--- config.mk ---
export PLATFORM = ihp-sg13g2
export DESIGN_NAME = mi_rr_arbiter
export DESIGN_NICKNAME = d
export VERILOG_FILES = /design/src/rtl/mi_arb_pkg.sv /design/src/rtl/mi_arb_fifo.sv /design/src/rtl/mi_rr_arbiter.sv
export SDC_FILE = /design/constraint.sdc
export NUM_CORES = 1
export LEC_CHECK = 0
export BUFFER_PORTS_ARGS = -buffer_cell sg13g2_buf_2
export CAP_MARGIN = 15
export CELL_PAD_IN_SITES_DETAIL_PLACEMENT = 0
export CELL_PAD_IN_SITES_GLOBAL_PLACEMENT = 2
export CORE_MARGIN = 22
export CORE_UTILIZATION = 19
export DETAILED_ROUTE_END_ITERATION = 8
export PLACE_DENSITY = 0.81
export RECOVER_POWER = 25
export SYNTH_ARGS = -nofsm -noshare
export SYNTH_HDL_FRONTEND = slang
export SYNTH_SLANG_ARGS = --single-unit
--- constraint.sdc ---
create_clock -name CLK -period 1.28 [get_ports CLK]
set_input_delay 0.064 -clock CLK [delete_from_list [all_inputs] [get_ports CLK]]
set_output_delay 0.064 -clock CLK [all_outputs]
set_load 0.01 [all_outputs]
--- src/rtl/mi_arb_pkg.sv ---
// mi_arb_pkg: shared definitions for the MI32 round-robin arbiter.
//   - arb_state_e : arbiter FSM states (idle / grant)
//   - MiDataW, MiAddrW, MiBeW : MI32 data, address and byte-enable widths
//   - idx_width() : bits needed to index n items (minimum 1)
package mi_arb_pkg;

    typedef enum logic [0:0] {
        StIdle  = 1'b0,
        StGrant = 1'b1
    } arb_state_e;

    localparam int unsigned MiDataW = 32;
    localparam int unsigned MiAddrW = 32;
    localparam int unsigned MiBeW   = 4;

    function automatic int unsigned idx_width(input int unsigned n);
        return (n > 1) ? $clog2(n) : 1;
    endfunction

endpackage

--- src/rtl/mi_arb_fifo.sv ---
// mi_arb_fifo: synchronous FIFO holding the master index of each outstanding read.
// Ports:
//   i_clk, i_rst_n  clock, synchronous active-low reset
//   i_push, i_data  write an entry (ignored when full without a simultaneous pop)
//   i_pop           drop the head entry (ignored when empty)
//   o_data          head entry, valid when o_empty is low
//   o_full, o_empty occupancy flags
// DEPTH must be a power of two so the pointers wrap naturally.
module mi_arb_fifo
    import mi_arb_pkg::*;
#(
    parameter int unsigned DEPTH = 8,
    parameter int unsigned WIDTH = 2
) (
    input  logic             i_clk,
    input  logic             i_rst_n,
    input  logic             i_push,
    input  logic [WIDTH-1:0] i_data,
    input  logic             i_pop,
    output logic [WIDTH-1:0] o_data,
    output logic             o_full,
    output logic             o_empty
);

    localparam int unsigned PW = idx_width(DEPTH);

    logic [WIDTH-1:0] r_mem [DEPTH];
    logic [PW-1:0]    r_rd_ptr;
    logic [PW-1:0]    r_wr_ptr;
    logic [PW:0]      r_cnt;
    logic             w_do_push;
    logic             w_do_pop;

    assign o_full    = (r_cnt == (PW+1)'(DEPTH));
    assign o_empty   = (r_cnt == '0);
    assign o_data    = r_mem[r_rd_ptr];
    assign w_do_pop  = i_pop && !o_empty;
    // A pop in the same cycle frees the slot a push would need.
    assign w_do_push = i_push && (!o_full || w_do_pop);

    always_ff @(posedge i_clk) begin
        if (!i_rst_n) begin
            r_rd_ptr <= '0;
            r_wr_ptr <= '0;
            r_cnt    <= '0;
        end else begin
            if (w_do_push) begin
                r_wr_ptr <= r_wr_ptr + PW'(1);
            end
            if (w_do_pop) begin
                r_rd_ptr <= r_rd_ptr + PW'(1);
            end
            if (w_do_push && !w_do_pop) begin
                r_cnt <= r_cnt + (PW+1)'(1);
            end else if (!w_do_push && w_do_pop) begin
                r_cnt <= r_cnt - (PW+1)'(1);
            end
        end
    end

    always_ff @(posedge i_clk) begin
        if (w_do_push) begin
            r_mem[r_wr_ptr] <= i_data;
        end
    end

endmodule

--- src/rtl/mi_rr_arbiter.sv ---
// mi_rr_arbiter: round-robin arbiter letting MASTERS MI32 masters share one slave.
// Ports:
//   CLK, RESET                   clock, synchronous active-low reset
//   S_DWR/S_ADDR/S_BE/S_RD/S_WR  per-master request buses (packed, master 0 in LSBs)
//   S_ARDY, S_DRD, S_DRDY        per-master accept, read data and read-data valid
//   M_DWR/M_ADDR/M_BE/M_RD/M_WR  request forwarded from the granted master
//   M_ARDY, M_DRDY, M_DRD        slave accept, read-data valid and read data
//   ERR                          sticky protocol error (withdrawn request, unexpected data)
//   GRANT_CNT                    per-master 16-bit accepted-transaction counters, present
//                                only when MI_ARB_GRANT_CNT_EN is defined
// Read data returns in order; a FIFO of master indices routes each response.
module mi_rr_arbiter
    import mi_arb_pkg::*;
#(
    parameter int unsigned MASTERS = 4,
    parameter int unsigned MAX_RD  = 8
) (
    input  logic                       CLK,
    input  logic                       RESET,
    input  logic [MASTERS*MiDataW-1:0] S_DWR,
    input  logic [MASTERS*MiAddrW-1:0] S_ADDR,
    input  logic [MASTERS*MiBeW-1:0]   S_BE,
    input  logic [MASTERS-1:0]         S_RD,
    input  logic [MASTERS-1:0]         S_WR,
    output logic [MASTERS-1:0]         S_ARDY,
    output logic [MASTERS*MiDataW-1:0] S_DRD,
    output logic [MASTERS-1:0]         S_DRDY,
    output logic [MiDataW-1:0]         M_DWR,
    output logic [MiAddrW-1:0]         M_ADDR,
    output logic [MiBeW-1:0]           M_BE,
    output logic                       M_RD,
    output logic                       M_WR,
    input  logic                       M_ARDY,
    input  logic                       M_DRDY,
    input  logic [MiDataW-1:0]         M_DRD,
    output logic                       ERR
`ifdef MI_ARB_GRANT_CNT_EN
    ,
    output logic [MASTERS*16-1:0]      GRANT_CNT
`endif
);

    localparam int unsigned IW = idx_width(MASTERS);

    arb_state_e         r_state;
    arb_state_e         w_state_next;
    logic [IW-1:0]      r_win;
    logic [IW-1:0]      w_win_next;
    logic [IW-1:0]      r_ptr;
    logic [IW-1:0]      w_ptr_next;
    logic [IW-1:0]      w_sel;
    logic [IW-1:0]      w_head;
    logic [MASTERS-1:0] w_elig;
    logic               w_any_elig;
    logic               r_err;
    logic               w_err_next;
    logic               r_out_en;
    logic               w_out_en;
    logic               w_g_rd;
    logic               w_g_wr;
    logic               w_accept;
    logic               w_push;
    logic               w_fifo_full;
    logic               w_fifo_empty;

    // Outputs stay quiet while in reset and for the first cycle after release.
    assign w_out_en = RESET && r_out_en;
    assign w_g_rd   = S_RD[r_win];
    assign w_g_wr   = S_WR[r_win];
    assign w_elig   = S_WR | (S_RD & {MASTERS{~w_fifo_full}});

    mi_arb_fifo #(
        .DEPTH (MAX_RD),
        .WIDTH (IW)
    ) u_rd_fifo (
        .i_clk   (CLK),
        .i_rst_n (RESET),
        .i_push  (w_push),
        .i_data  (r_win),
        .i_pop   (M_DRDY),
        .o_data  (w_head),
        .o_full  (w_fifo_full),
        .o_empty (w_fifo_empty)
    );

    // First eligible master at or after the round-robin pointer.
    always_comb begin : p_rr_pick
        int unsigned j;
        j          = 0;
        w_any_elig = 1'b0;
        w_sel      = '0;
        for (int unsigned k = 0; k < MASTERS; k++) begin
            j = (32'(r_ptr) + k) % MASTERS;
            if (!w_any_elig && w_elig[j]) begin
                w_any_elig = 1'b1;
                w_sel      = IW'(j);
            end
        end
    end

    always_comb begin
        w_state_next = r_state;
        w_win_next   = r_win;
        w_ptr_next   = r_ptr;
        w_err_next   = r_err;
        w_accept     = 1'b0;
        w_push       = 1'b0;
        unique case (r_state)
            StIdle: begin
                if (w_any_elig) begin
                    w_state_next = StGrant;
                    w_win_next   = w_sel;
                end
            end
            StGrant: begin
                if (M_ARDY && (w_g_rd || w_g_wr)) begin
                    w_accept     = 1'b1;
                    w_push       = w_g_rd;
                    w_ptr_next   = (r_win == IW'(MASTERS - 1)) ? '0 : r_win + IW'(1);
                    w_state_next = StIdle;
                end else if (!w_g_rd && !w_g_wr) begin
                    // Master dropped its request while granted.
                    w_err_next   = 1'b1;
                    w_state_next = StIdle;
                end
            end
            default: w_state_next = StIdle;
        endcase
        if (M_DRDY && w_fifo_empty) begin
            w_err_next = 1'b1;
        end
    end

    always_ff @(posedge CLK) begin
        if (!RESET) begin
            r_state  <= StIdle;
            r_win    <= '0;
            r_ptr    <= '0;
            r_err    <= 1'b0;
            r_out_en <= 1'b0;
        end else begin
            r_state  <= w_state_next;
            r_win    <= w_win_next;
            r_ptr    <= w_ptr_next;
            r_err    <= w_err_next;
            r_out_en <= 1'b1;
        end
    end

    always_comb begin
        M_DWR  = '0;
        M_ADDR = '0;
        M_BE   = '0;
        M_RD   = 1'b0;
        M_WR   = 1'b0;
        S_ARDY = '0;
        S_DRDY = '0;
        S_DRD  = '0;
        ERR    = 1'b0;
        if (w_out_en) begin
            if (r_state == StGrant) begin
                M_DWR         = S_DWR[32'(r_win)*MiDataW +: MiDataW];
                M_ADDR        = S_ADDR[32'(r_win)*MiAddrW +: MiAddrW];
                M_BE          = S_BE[32'(r_win)*MiBeW +: MiBeW];
                M_RD          = w_g_rd;
                M_WR          = w_g_wr;
                S_ARDY[r_win] = M_ARDY;
            end
            if (M_DRDY && !w_fifo_empty) begin
                S_DRDY[w_head]                          = 1'b1;
                S_DRD[32'(w_head)*MiDataW +: MiDataW] = M_DRD;
            end
            ERR = r_err;
        end
    end

`ifdef MI_ARB_GRANT_CNT_EN
    logic [15:0] r_gcnt [MASTERS];

    always_ff @(posedge CLK) begin
        if (!RESET) begin
            for (int unsigned i = 0; i < MASTERS; i++) begin
                r_gcnt[i] <= '0;
            end
        end else if (w_accept) begin
            r_gcnt[r_win] <= r_gcnt[r_win] + 16'd1;
        end
    end

    always_comb begin
        GRANT_CNT = '0;
        if (w_out_en) begin
            for (int unsigned i = 0; i < MASTERS; i++) begin
                GRANT_CNT[i*16 +: 16] = r_gcnt[i];
            end
        end
    end
`endif

endmodule
After elaboration in Yosys (flattened, before gate mapping) --
Memories as Yosys holds them, arrays and structs flattened. A register that Yosys moved wholly into a read port is not among the register bits. Index checks and enable logic that the tools add are counted.
Storage, ports and cells: memories kept 1, input port bits 316, output and inout bits 207, word-level logic and storage cells 130, register bits after elaboration 17, memory bits (writable) 16
Memory list:
- u_rd_fifo.r_mem | words 8, bits a word 2, read ports 1, clocked after memory_dff 1, wr ports 1, line mi_arb_fifo.sv:27 | logic [WIDTH-1:0] r_mem [DEPTH];
Cells by class: shifts and indexed selects 5, add/subtract/negate cells 9, eq/ne operators 3, multiplexer cells 59, bitwise logic cells 6, reduce and logical (&&, ||, !) cells 31, $lt $le $gt $ge 8
Operator list (number):
- 128-bit two-way mux | 2
- 128-bit by 8-bit indexed part select with 32-bit output | 2
- 128-bit bitwise AND | 1
- 32-bit two-way mux | 4
- 32-bit by 34-bit variable shift with 128-bit output (first input constant) | 1
- 32-bit by 34-bit indexed part select with 128-bit output | 1
- 7-bit negation with 34-bit output | 1
- 4-bit two-way mux | 8
- 1-bit two-way mux | 29
- 2-bit by 3-bit less-than comparator with 1-bit output (second input constant) | 6
- 16-bit by 5-bit indexed part select with 4-bit output | 1
- 1-bit logical AND | 13
- 1-bit binary-select mux with 2-bit select | 6
- 2-bit two-way mux | 5
- 1-bit logical NOT | 9
- 4-bit bitwise AND | 2
- 3-bit by 1-bit adder with 3-bit output (second input constant) | 2
- 3-bit two-way mux | 2
- 2-bit nonzero test | 3
- 2-bit by 1-bit adder with 2-bit output (second input constant) | 2
- 2-bit adder (second input constant) | 2
- 4-bit by 1-bit adder with 4-bit output (second input constant) | 1
- 1-bit demux with 2-bit select | 2
- 4-bit == test (second input constant) | 1
- other kinds (11) | 15

Logic depth before layout (Yosys ltp) --
Gate-level depths: netlist (run 1).
word-level depth 18, mapped depth 9, depth with buffers taken out 6

Cells and area by module --
Synthesis (run 1) repeated with hierarchy kept, for this count alone.
Second synthesis, totals: cells, all modules 539, area total of the unflattened synthesis 8903.2 sq um
By module, submodules not included:
- mi_rr_arbiter | cells an instance 409, sequential area each 342.9 sq um, times used 1, area each 6183.4 sq um
- mi_arb_fifo | cells an instance 130, sequential area each 1420.7 sq um, times used 1, area each 2719.8 sq um

Worst setup path before layout (run 1) --
No wires, ideal clock.
path type register to register, start register r_win[0], end memory u_rd_fifo.r_mem[3][0], clock period less this slack 1.359 ns, arrival 1.236 ns, stages on the path, launching flop included 10, library setup time 0.123 ns, buffers on the path 3, setup slack -0.079 ns, data required time 1.157 ns, path through dfrbpq_1 > buf_8 > mux4_1 > and3_1 > buf_8 > and2_1 > buf_8 > nand3_1 > nor2_2 > mux2_1
On the way: longest elaborated chain between the ends 9, elaborated cells between the ends (all ways) 11, classes of those cells 8 x mux; 3 x reduce/logical
RTL lines:
- start: declaration | line mi_rr_arbiter.sv:47 | logic [IW-1:0] r_win;
- start signal: assignment | line mi_rr_arbiter.sv:143 | r_win <= w_win_next;
- 1-bit binary-select mux with 2-bit select, on equally long branches | line mi_rr_arbiter.sv:68, mi_rr_arbiter.sv:69
- 1-bit two-way mux, on equally long branches | line mi_rr_arbiter.sv:68, mi_rr_arbiter.sv:69
- 1-bit logical OR | line mi_rr_arbiter.sv:116 | if (M_ARDY && (w_g_rd || w_g_wr)) begin
- 1-bit logical AND | line mi_rr_arbiter.sv:116
- 1-bit two-way mux | line mi_rr_arbiter.sv:116
- 1-bit two-way mux | line mi_rr_arbiter.sv:108 | unique case (r_state)
- 1-bit logical AND | line mi_arb_fifo.sv:39 | assign w_do_push = i_push && (!o_full || w_do_pop);
- 1-bit two-way mux | line mi_arb_fifo.sv:62 | if (w_do_push) begin
- 1-bit two-way mux (implied by the code) | line mi_arb_fifo.sv:63 | r_mem[r_wr_ptr] <= i_data;
- end: declaration | line mi_arb_fifo.sv:27
Parallel ways exist; a longest one is shown, timed or not. The select of a mux whose other input is x is not followed.

==> results.toml, run 1 <==
[run_status]
status = "finished with violations"
violations = "setup timing"

[setup_path]
path_class = "register to primary output"
end_kind = "primary output"
cp.arrival_ns = 1.42
timing.rr.end = "r_win[0]$_SDFFE_PN0P_"
rrSetupSlack_ns = 0
critPathBufInv = 5
rr_worst_depth = 8
path_max_fanout = 7
required_ns = 1.22
cp_cell_sequence = "mux4_1 > mux2_1 > buf_1 > nand4_1 > buf_1 > nor2_2 > buf_8 > buf_2 > and2_1 > buf_8"
slowest_stage = "mux4_1"
critPathLaunchType = "register"
crit_family = "buffers and inverters"
rr_startpoint = "u_rd_fifo.r_cnt[0]$_SDFFE_PN0P_"
slowest_delay_ns = 0.20

[layout]
register_area_um2 = 1770
synthToLayoutAreaGrowth_pct = 79.0
final_nets = 1469
fillers = 2970
multiInputGateArea_um2 = 6190
diodes = 0
drive_gt1_frac = 0.532

[sta]
rsz0062_at_grt = "true"
finalMaxSlewViolations = 0
min_period_ns = 1.48
timing.fmax_mhz = 674
hold_violations = 0
setup_slack_ns = -0.204
fin_crit_sh = 1.16
hold-worst-slack_ns = 0.197
tightest_slew_ns = 0.307
drv_fanout = 0
relSlewSlack = 0.878
clock-skew-final_ns = 0.00307
setup_viol = 132

[clock_tree]
cts_root_buf = "buf_8"
insertion_delay_ns = 0.17
clock-sinks = 36
clkTransAtPathRegs_ns = 0.03
tritoncts = "done"
cts-buffers-inserted = 9
clockBufferDepth = 2
htree_levels = 3

[die]
initial_core_util = 0.193
io_pins = 523
die_x_um = 255
num_rows = 55
taps = 0
die_h_um = 255
fp.coreArea_um2 = 43800
dieArea_um2 = 65100

[global_routing]
grt-ovfl-total = 0
grt_max_degree = 9
antenna_found_initial = 0
grt_pass1_vias = 6547
grt_pass1_wl_mm = 59.8
grt_usage = 0.0872

[routing]
wl_metal3_mm = 17.4
avgRoutedWirePerCell_um = 39.4
drt_pass1_iterations = 4
wirelength_mm = 45.5
drc = 0
wl_metal2_mm = 27.1
via_per_inst = 5.38
postRouteAntennaNets = 0
num_vias = 6212
route.metal4.wl_um = 906
drtIter0Drc = 355
top_layer = "Metal4"

[yosys]
yosys-top-cells-area = "mux4_1 33%, and2_1 22%, dfrbpq_1 21%"
synth.most_common_cell = "and2_1"
yosysTopAreaCell = "mux4_1"
synth.avg_cell_area_um2 = 16.7
yosysSeqAreaShare = 0.208
synth_warnings = 1
syn_inst = 508
synthDistinctLibCells = 33
synth_top_area_frac = 0.333
synth-seq-cells = 36
syn_area_um2 = 8470
synth_top_flop_cell = "dfrbpq_1"
synth_common_cells = "203 x and2_1, 74 x mux4_1, 36 x dfrbpq_1"

[flow_run]
drv_cap = 0

[worst_hold_path]
min_path_type = "input pin to register"
whs_endpoint = "r_out_en$_DFF_P_"
min_from = "RESET"
min_path_cells = 2

[placement]
port_buffers = 522
dp_hpwl_mm = 41.2
gp_congestion = 0.645

[power_and_ir_drop]
power_density_nw_per_um2 = 288
total_power_mw = 4.37
ir_worst_vdd_mv = 3.56
p_leak_nw = 1900
## power by group
part | internal [mW] | switching [mW]
clock | 0.524 | 0.302
combinational | 1.11 | 0.712
sequential | 1.67 | 0.0516
total | 3.31 | 1.07
## worst register-to-register path, stage delays in order (launching register included)
cell and delay (ns):
dfrbpq_1 0.18, nor3_1 0.27, nand2_1 0.11, buf_4 0.11, a21oi_2 0.11, buf_1 0.10, nor3_1 0.04, a221oi_1 0.10
a21o_1 0.14
## worst max-delay path by stage
stage,from,endpoint,slack (ns),cells after the start
3_5_place_dp,register,S_DRD[89],-0.15,9
6_report,register,S_DRD[48],-0.20,10
5_1_grt,register,S_DRD[48],-0.32,10
3_3_place_gp,register,S_DRD[90],-0.14,9
4_1_cts,register,S_DRD[46],-0.24,10
2_1_floorplan,r_win[0]$_SDFFE_PN0P_,u_rd_fifo.r_mem[3][0]$_DFFE_PP_,-0.08,9
## flip-flops by register name, summed over array words and instances (netlist names), named ones only
register and cells:
u_rd_fifo.r_rd_ptr 3, u_rd_fifo.r_mem 16, r_win 2, u_rd_fifo.r_wr_ptr 3, u_rd_fifo.r_cnt 4, r_err 1
r_ptr 2, r_out_en 1, r_state 1
## cell families (layout without fill, tap and decap cells)
kind of cell / after synthesis / after routing / share of synthesized area
flops: 36 / 36 / 0.208
compound gates: 29 / 29 / 0.0369
mux: 90 / 90 / 0.367
other cells: 1 / 36 / 0.000857
simple gates: 280 / 280 / 0.307
buf+inv: 61 / 673 / 0.0609
xor+xnor: 11 / 11 / 0.0189
## stage by stage
stage	utilization	setup slack [ns]	cells	instance area [µm²]	setup TNS, ns
4_1_cts	0.336	-0.240	1143	14700	-25.24
3_3_place_gp	0.323	-0.138	1130	14100	-7.81
2_1_floorplan	-	-0.0789	543	8720	-0.259
3_5_place_dp	0.323	-0.148	1130	14100	-9.03
5_1_grt	0.346	-0.323	1155	15200	-38.65
6_report	0.346	-0.204	1155	15200	-20.73
## metal layers
layer	global-route usage	vias to the layer above
Metal1	-	3170
Metal2	0.235	2937
Metal3	0.125	105
Metal4	0.000671	0
Metal5	0	-
## area by class of cell
| class | count | share of cell area |
|---|---|---|
| clock buffer | 9 | 0.0140 |
| clock inverter | 4 | 0.00144 |
| inverter | 10 | 0.00359 |
| multi-input combinational | 410 | 0.409 |
| sequential | 36 | 0.116 |
| tie | 36 | 0.0172 |
| timing repair buffer | 650 | 0.439 |
## what timing repair did
action | 4_1_cts | 5_1_grt
setup buffers | 1 | 12
endpoints found under the setup margin | 204 | 208
gates resized for setup | 53 | 42
pin swaps | 25 | 5
hold buffers | 0 | 0
gates cloned | 0 | 0
## placed cells by master, fill, tap and decap left out, drive strengths merged
| master | netlist | routed |
|---|---|---|
| nand2 | 11 | 11 |
| nor3 | 9 | 9 |
| nor2b | 3 | 3 |
| nor4 | 7 | 7 |
| tiehi | 1 | 36 |
| buf | 51 | 659 |
| a21o | 6 | 6 |
| o21ai | 14 | 14 |
| or3 | 1 | 1 |
| dfrbpq | 36 | 36 |
| nand3b | 2 | 2 |
| xor2 | 2 | 2 |
| nor2 | 21 | 21 |
| mux2 | 16 | 16 |
| nand3 | 8 | 8 |
| or4 | 2 | 2 |
| inv | 10 | 14 |
| or2 | 2 | 2 |
| nand2b | 1 | 1 |
| and3 | 2 | 2 |
| nand4 | 8 | 8 |
| a21oi | 6 | 6 |
| xnor2 | 9 | 9 |
| mux4 | 74 | 74 |
| a221oi | 3 | 3 |
| and2 | 203 | 203 |
Power figures use the tool's default switching activity.
==> inputs of run 2 (changes only) <==
--- a/config.mk
+++ b/config.mk
@@ -10,10 +10,11 @@
 export CELL_PAD_IN_SITES_DETAIL_PLACEMENT = 0
 export CELL_PAD_IN_SITES_GLOBAL_PLACEMENT = 2
 export CORE_MARGIN = 22
-export CORE_UTILIZATION = 19
+export CORE_UTILIZATION = 20
 export DETAILED_ROUTE_END_ITERATION = 8
-export PLACE_DENSITY = 0.81
+export PLACE_DENSITY = 0.83
 export RECOVER_POWER = 25
 export SYNTH_ARGS = -nofsm -noshare
 export SYNTH_HDL_FRONTEND = slang
+export SYNTH_HIERARCHICAL = 1
 export SYNTH_SLANG_ARGS = --single-unit
==> results.toml, run 2 <==
[placement]
dp_cells = 1141
place_area_um2 = 14400
dp_hpwl_mm = 42.9
gp_congestion = 0.749
port_buffers = 522

[yosys]
synthDistinctLibCells = 36
synth_top_flop_cell = "dfrbpq_1"
synth.most_common_cell = "and2_1"
yosysSeqAreaShare = 0.198
synth_top_area_frac = 0.317
yosys-top-cells-area = "mux4_1 32%, and2_1 20%, dfrbpq_1 20%"
syn_area_um2 = 8900
syn_inst = 539
synth.avg_cell_area_um2 = 16.5
yosysTopAreaCell = "mux4_1"
synth_common_cells = "201 x and2_1, 74 x mux4_1, 36 x dfrbpq_1"
synth_warnings = 4
synth-seq-cells = 36

[setup_path]
timing.rr.end = "u_rd_fifo/r_cnt[2]$_SDFFE_PN0P_"
rr_startpoint = "r_win[0]$_SDFFE_PN0P_"
cp_cell_sequence = "buf_8 > mux4_1 > mux2_2 > inv_2 > and3_2 > buf_8 > buf_16 > and2_1 > buf_2"
slowest_stage = "mux4_1"
cp.arrival_ns = 1.37
end_kind = "primary output"
required_ns = 1.22
slowest_delay_ns = 0.21
path_max_fanout = 8
rr_worst_depth = 8
cpMostUsedCell = "buf_8"
critPathLaunchType = "register"
rrSetupSlack_ns = -0.04
path_class = "register to primary output"

[routing]
drc = 0
via_per_inst = 5.47
wirelength_mm = 47.7
drtIter0Drc = 359
avgRoutedWirePerCell_um = 40.6
drt_pass1_iterations = 4
postRouteAntennaNets = 0
num_vias = 6425

[sta]
clock-skew-final_ns = 0.00652
tightest_slew_ns = 0.216
rsz0062_at_grt = "true"
fin_tns_setup_ns = -15.90
min_period_ns = 1.43
fin_crit_sh = 1.12
relSlewSlack = 0.914
setup_slack_ns = -0.150
drv_fanout = 0
hold-worst-slack_ns = 0.149
finalMaxSlewViolations = 0
timing.fmax_mhz = 699
hold_violations = 0
setup_viol = 190

[power_and_ir_drop]
clkPwrFrac = 0.206
swShare = 0.249
power_density_nw_per_um2 = 280
ir_worst_vdd_mv = 4.23
p_leak_nw = 1890
switching_power_mw = 1.08
combinationalPowerShare = 0.408
seqPwrFrac = 0.385
intPower_mw = 3.24
total_power_mw = 4.32

[flow_run]
drv_cap = 0

[global_routing]
grt_pass1_wl_mm = 62.7
grt-ovfl-total = 0
grt_pass1_vias = 6928
grt_usage = 0.0916
antenna_found_initial = 0
grt_max_degree = 9
gr-usage-metal3 = 0.162
grt-busiest-layer = "Metal2"
use_metal2 = 0.196
grt_use_metal4 = 0.0118

[die]
num_rows = 55
io_pins = 523
die_h_um = 255
dieArea_um2 = 65000
taps = 0
die_x_um = 255
fp.coreArea_um2 = 43800
initial_core_util = 0.203

[clock_tree]
cts-buffers-inserted = 9
htree_levels = 3
clockBufferDepth = 2
insertion_delay_ns = 0.17
cts_root_buf = "buf_8"
tritoncts = "done"
clock-sinks = 36
clkTransAtPathRegs_ns = 0.03

[layout]
synthToLayoutAreaGrowth_pct = 73.5
largest_reg_flops = 16
layout_common_cells = "525 x buf_2, 199 x and2_1, 74 x mux4_1"
drive_gt1_frac = 0.526
final_nets = 1485
design_area_um2 = 15400
largestRegisters = "u_rd_fifo/r_mem: 16 flops, u_rd_fifo/r_cnt: 4 flops"
diodes = 0
top_register = "u_rd_fifo/r_mem"
layout_commonest_cell = "buf_2"
instances_no_fill = 1174

[worst_hold_path]
min_path_type = "input pin to register"
min_from = "RESET"
whs_endpoint = "u_rd_fifo/r_cnt[2]$_SDFFE_PN0P_"
min_path_cells = 3

[run_status]
violations = "setup timing"
status = "finished with violations"
[run 2: cell count changes after synthesis, sizes merged, moves of 5 or more]
cell,delta
inv,+5
mux2,+5
and3,+5
nor4,-5
nor2,+10
nand2b,+8
[run 2: layout make-up]
type                       instances  area [µm²]
fill                            2896       28400
clock buffer                      12         234
timing repair buffer             632        6580
clock inverter                     4        21.8
tie                               36         261
sequential                        36        1770
inverter                          15        88.9
multi-input combinational        439        6490
[run 2: worst max-delay path by stage]
stage / end / depth (start not counted)
6_report: S_DRD[64] / 9
5_1_grt: S_DRD[29] / 8
4_1_cts: S_DRD[38] / 8
3_5_place_dp: M_DWR[27] / 6
3_3_place_gp: S_DRD[48] / 8
2_1_floorplan: u_rd_fifo/r_cnt[3]$_SDFFE_PN0P_ / 8
[run 2: worst max-delay path, delay by kind of cell (launching register included)]
kind                   cells  cell delay (ns)
multiplexers               2             0.37
buffers and inverters      5             0.39
flip-flops                 1             0.18
AND/OR/NAND/NOR            2             0.25
[run 2: metal layers]
metal | wire length (µm) | share of wire
Metal2 | 22100 | 0.46
Metal3 | 23500 | 0.49
Metal4 | 2090 | 0.044
Metal5 | 49 | 0.0010
[run 2: power groups by stage]
stage | Clock (mW) | Sequential [mW] | Combinational, mW
2_1_floorplan | 0 | 1.67 | 0.984
3_3_place_gp | 0 | 1.68 | 1.64
3_5_place_dp | 0 | 1.68 | 1.65
4_1_cts | 0.902 | 1.67 | 1.73
5_1_grt | 0.953 | 1.67 | 1.87
6_report | 0.891 | 1.66 | 1.76
[run 2: timing repair]
item	CTS	global route
endpoints found under the setup margin	195	201
gates resized for setup	64	41
pin swaps	32	11
hold buffers	0	0
setup buffers	7	12
[run 2: logic make-up (layout without fill, tap and decap cells)]
kind of cell / Yosys count / in the layout / share of synthesized area
mux: 95 / 95 / 0.359
flops: 36 / 36 / 0.198
simple gates: 299 / 299 / 0.308
other cells: 2 / 36 / 0.00163
buf+inv: 62 / 663 / 0.0770
compound gates: 36 / 36 / 0.0412
xor+xnor: 9 / 9 / 0.0147
[run 2: metrics by stage]
stage,utilization,setup WS (ns)
after global placement,0.328,0.00744
after detailed placement,0.328,-0.0398
final,0.353,-0.150
after global routing,0.353,-0.243
after floorplan,-,-0.0217
after CTS,0.346,-0.188
==> inputs of run 3 (changes only) <==
--- a/config.mk
+++ b/config.mk
@@ -5,7 +5,7 @@
 export SDC_FILE = /design/constraint.sdc
 export NUM_CORES = 1
 export LEC_CHECK = 0
-export BUFFER_PORTS_ARGS = -buffer_cell sg13g2_buf_2
+export BUFFER_PORTS_ARGS = -buffer_cell sg13g2_buf_4
 export CAP_MARGIN = 15
 export CELL_PAD_IN_SITES_DETAIL_PLACEMENT = 0
 export CELL_PAD_IN_SITES_GLOBAL_PLACEMENT = 2
@@ -18,3 +18,4 @@
 export SYNTH_HDL_FRONTEND = slang
 export SYNTH_HIERARCHICAL = 1
 export SYNTH_SLANG_ARGS = --single-unit
+export TNS_END_PERCENT = 50
==> results.toml, run 3 (same netlist as run 2, synthesis figures left out) <==
[run_status]
status = "finished with violations"
violations = "setup timing"

[setup_path]
critPathLaunchType = "register"
rr_startpoint = "r_win[0]$_SDFFE_PN0P_"
path_max_fanout = 8
rr_worst_depth = 7
timing.rr.end = "u_rd_fifo/r_cnt[0]$_SDFFE_PN0P_"
end_kind = "primary output"
rrSetupSlack_ns = -0.05
path_class = "register to primary output"
cp.arrival_ns = 1.38
endpoint = "S_DRD[80]"
required_ns = 1.22

[sta]
setup_viol = 168
relSlewSlack = 0.908
drv_fanout = 0
setup_slack_ns = -0.160
hold_violations = 0
fin_tns_setup_ns = -16.46
finalMaxSlewViolations = 0
timing.fmax_mhz = 694
clock-skew-final_ns = 0.00299
rsz0062_at_grt = "true"
min_period_ns = 1.44
fin_crit_sh = 1.12
tightest_slew_ns = 0.230

[placement]
dp_hpwl_mm = 47.7
port_buffers = 522
gp_congestion = 0.761
place_area_um2 = 17300

[layout]
drive_gt1_frac = 0.535
largestRegisters = "u_rd_fifo/r_mem: 16 flops, u_rd_fifo/r_cnt: 4 flops"
multiInputGateArea_um2 = 6480
layout_common_cells = "448 x buf_4, 194 x and2_1, 127 x buf_8"
design_area_um2 = 19000
largest_reg_flops = 16
finish.utilization = 0.433
fillers = 2629
diodes = 0
synthToLayoutAreaGrowth_pct = 113
register_area_um2 = 1770
top_register = "u_rd_fifo/r_mem"
final_nets = 1478
layout_commonest_cell = "buf_4"

[global_routing]
grt_max_degree = 9
grt-busiest-layer = "Metal2"
use_metal2 = 0.223
grt_pass1_vias = 6999
grt_use_metal4 = 0.00698
grt_usage = 0.102
grt_pass1_wl_mm = 68.5
antenna_found_initial = 0
grt-ovfl-total = 0
gr-usage-metal3 = 0.184

[routing]
num_vias = 6351
postRouteAntennaNets = 0
drt_pass1_iterations = 4
avgRoutedWirePerCell_um = 44.9
wirelength_mm = 52.4
via_per_inst = 5.44
drc = 0
drtIter0Drc = 378

[clock_tree]
cts_root_buf = "buf_8"
clockBufferDepth = 2
htree_levels = 3
cts-buffers-inserted = 9
tritoncts = "done"
insertion_delay_ns = 0.17
clock-sinks = 36
clkTransAtPathRegs_ns = 0.03

[die]
die_h_um = 255
dieArea_um2 = 65000
initial_core_util = 0.203
taps = 0
die_x_um = 255
fp.coreArea_um2 = 43800
num_rows = 55
io_pins = 523

[worst_hold_path]
min_path_type = "input pin to register"

[power_and_ir_drop]
power_density_nw_per_um2 = 241
p_leak_nw = 1790
ir_worst_vdd_mv = 16.3

[flow_run]
drv_cap = 0
[run 3: worst max-delay path, stage by stage, from the launching register on]
cell	delay, ns
dfrbpq_1	0.19
buf_8	0.09
mux4_1	0.21
mux2_2	0.15
inv_2	0.04
and3_2	0.14
buf_8	0.10
buf_16	0.08
and2_1	0.09
buf_4	0.10
[run 3: final cells by class]
class / count / share of cell area
Clock buffer: 12 / 0.0123
Tie cell: 36 / 0.0138
Multi-Input combinational cell: 439 / 0.341
Inverter: 15 / 0.00468
Clock inverter: 4 / 0.00115
Timing Repair Buffer: 625 / 0.534
Sequential cell: 36 / 0.0930
[run 3: how the worst min path moves through the flow]
stage	startpoint	end	slack [ns]	cells past startpoint
after detailed placement	RESET	r_out_en$_DFF_P_	0.19	1
after global routing	RESET	r_state$_SDFF_PN0_	0.07	2
final	RESET	r_state$_SDFF_PN0_	0.08	2
after CTS	RESET	r_out_en$_DFF_P_	0.003	1
after global placement	RESET	r_out_en$_DFF_P_	0.18	1
after floorplan	RESET	r_out_en$_DFF_P_	0.1	0
[run 3: where the power goes]
group | internal (mW) | switching [mW]
sequential | 1.62 | 0.0412
clock | 0.551 | 0.318
combinational | 1.33 | 0.703
[run 3: through the flow]
| stage | std cells | hold WS, ns | total power, mW | setup slack, ns |
|---|---|---|---|---|
| finish | 1167 | 0.0795 | 4.57 | -0.160 |
| global placement | 1147 | 0.185 | 3.60 | -0.0350 |
| detailed placement | 1148 | 0.187 | 3.60 | -0.0000192 |
| global route | 1167 | 0.0749 | 4.76 | -0.239 |
| floorplan | 573 | 0.0962 | 2.65 | -0.0217 |
| CTS | 1166 | 0.00284 | 4.54 | -0.180 |
[run 3: layer usage]
metal	vias to the layer above	wire length [µm]
Metal5	-	0
Metal4	0	2370
Metal3	117	26300
Metal2	2994	23700
Metal1	3240	-
[run 3: repair_timing]
action,CTS,global route
endpoints found under the setup margin,201,212
setup buffers,2,0
hold endpoints to repair,0,1
hold buffers,0,1
gates resized for setup,100,80
pin swaps,44,25
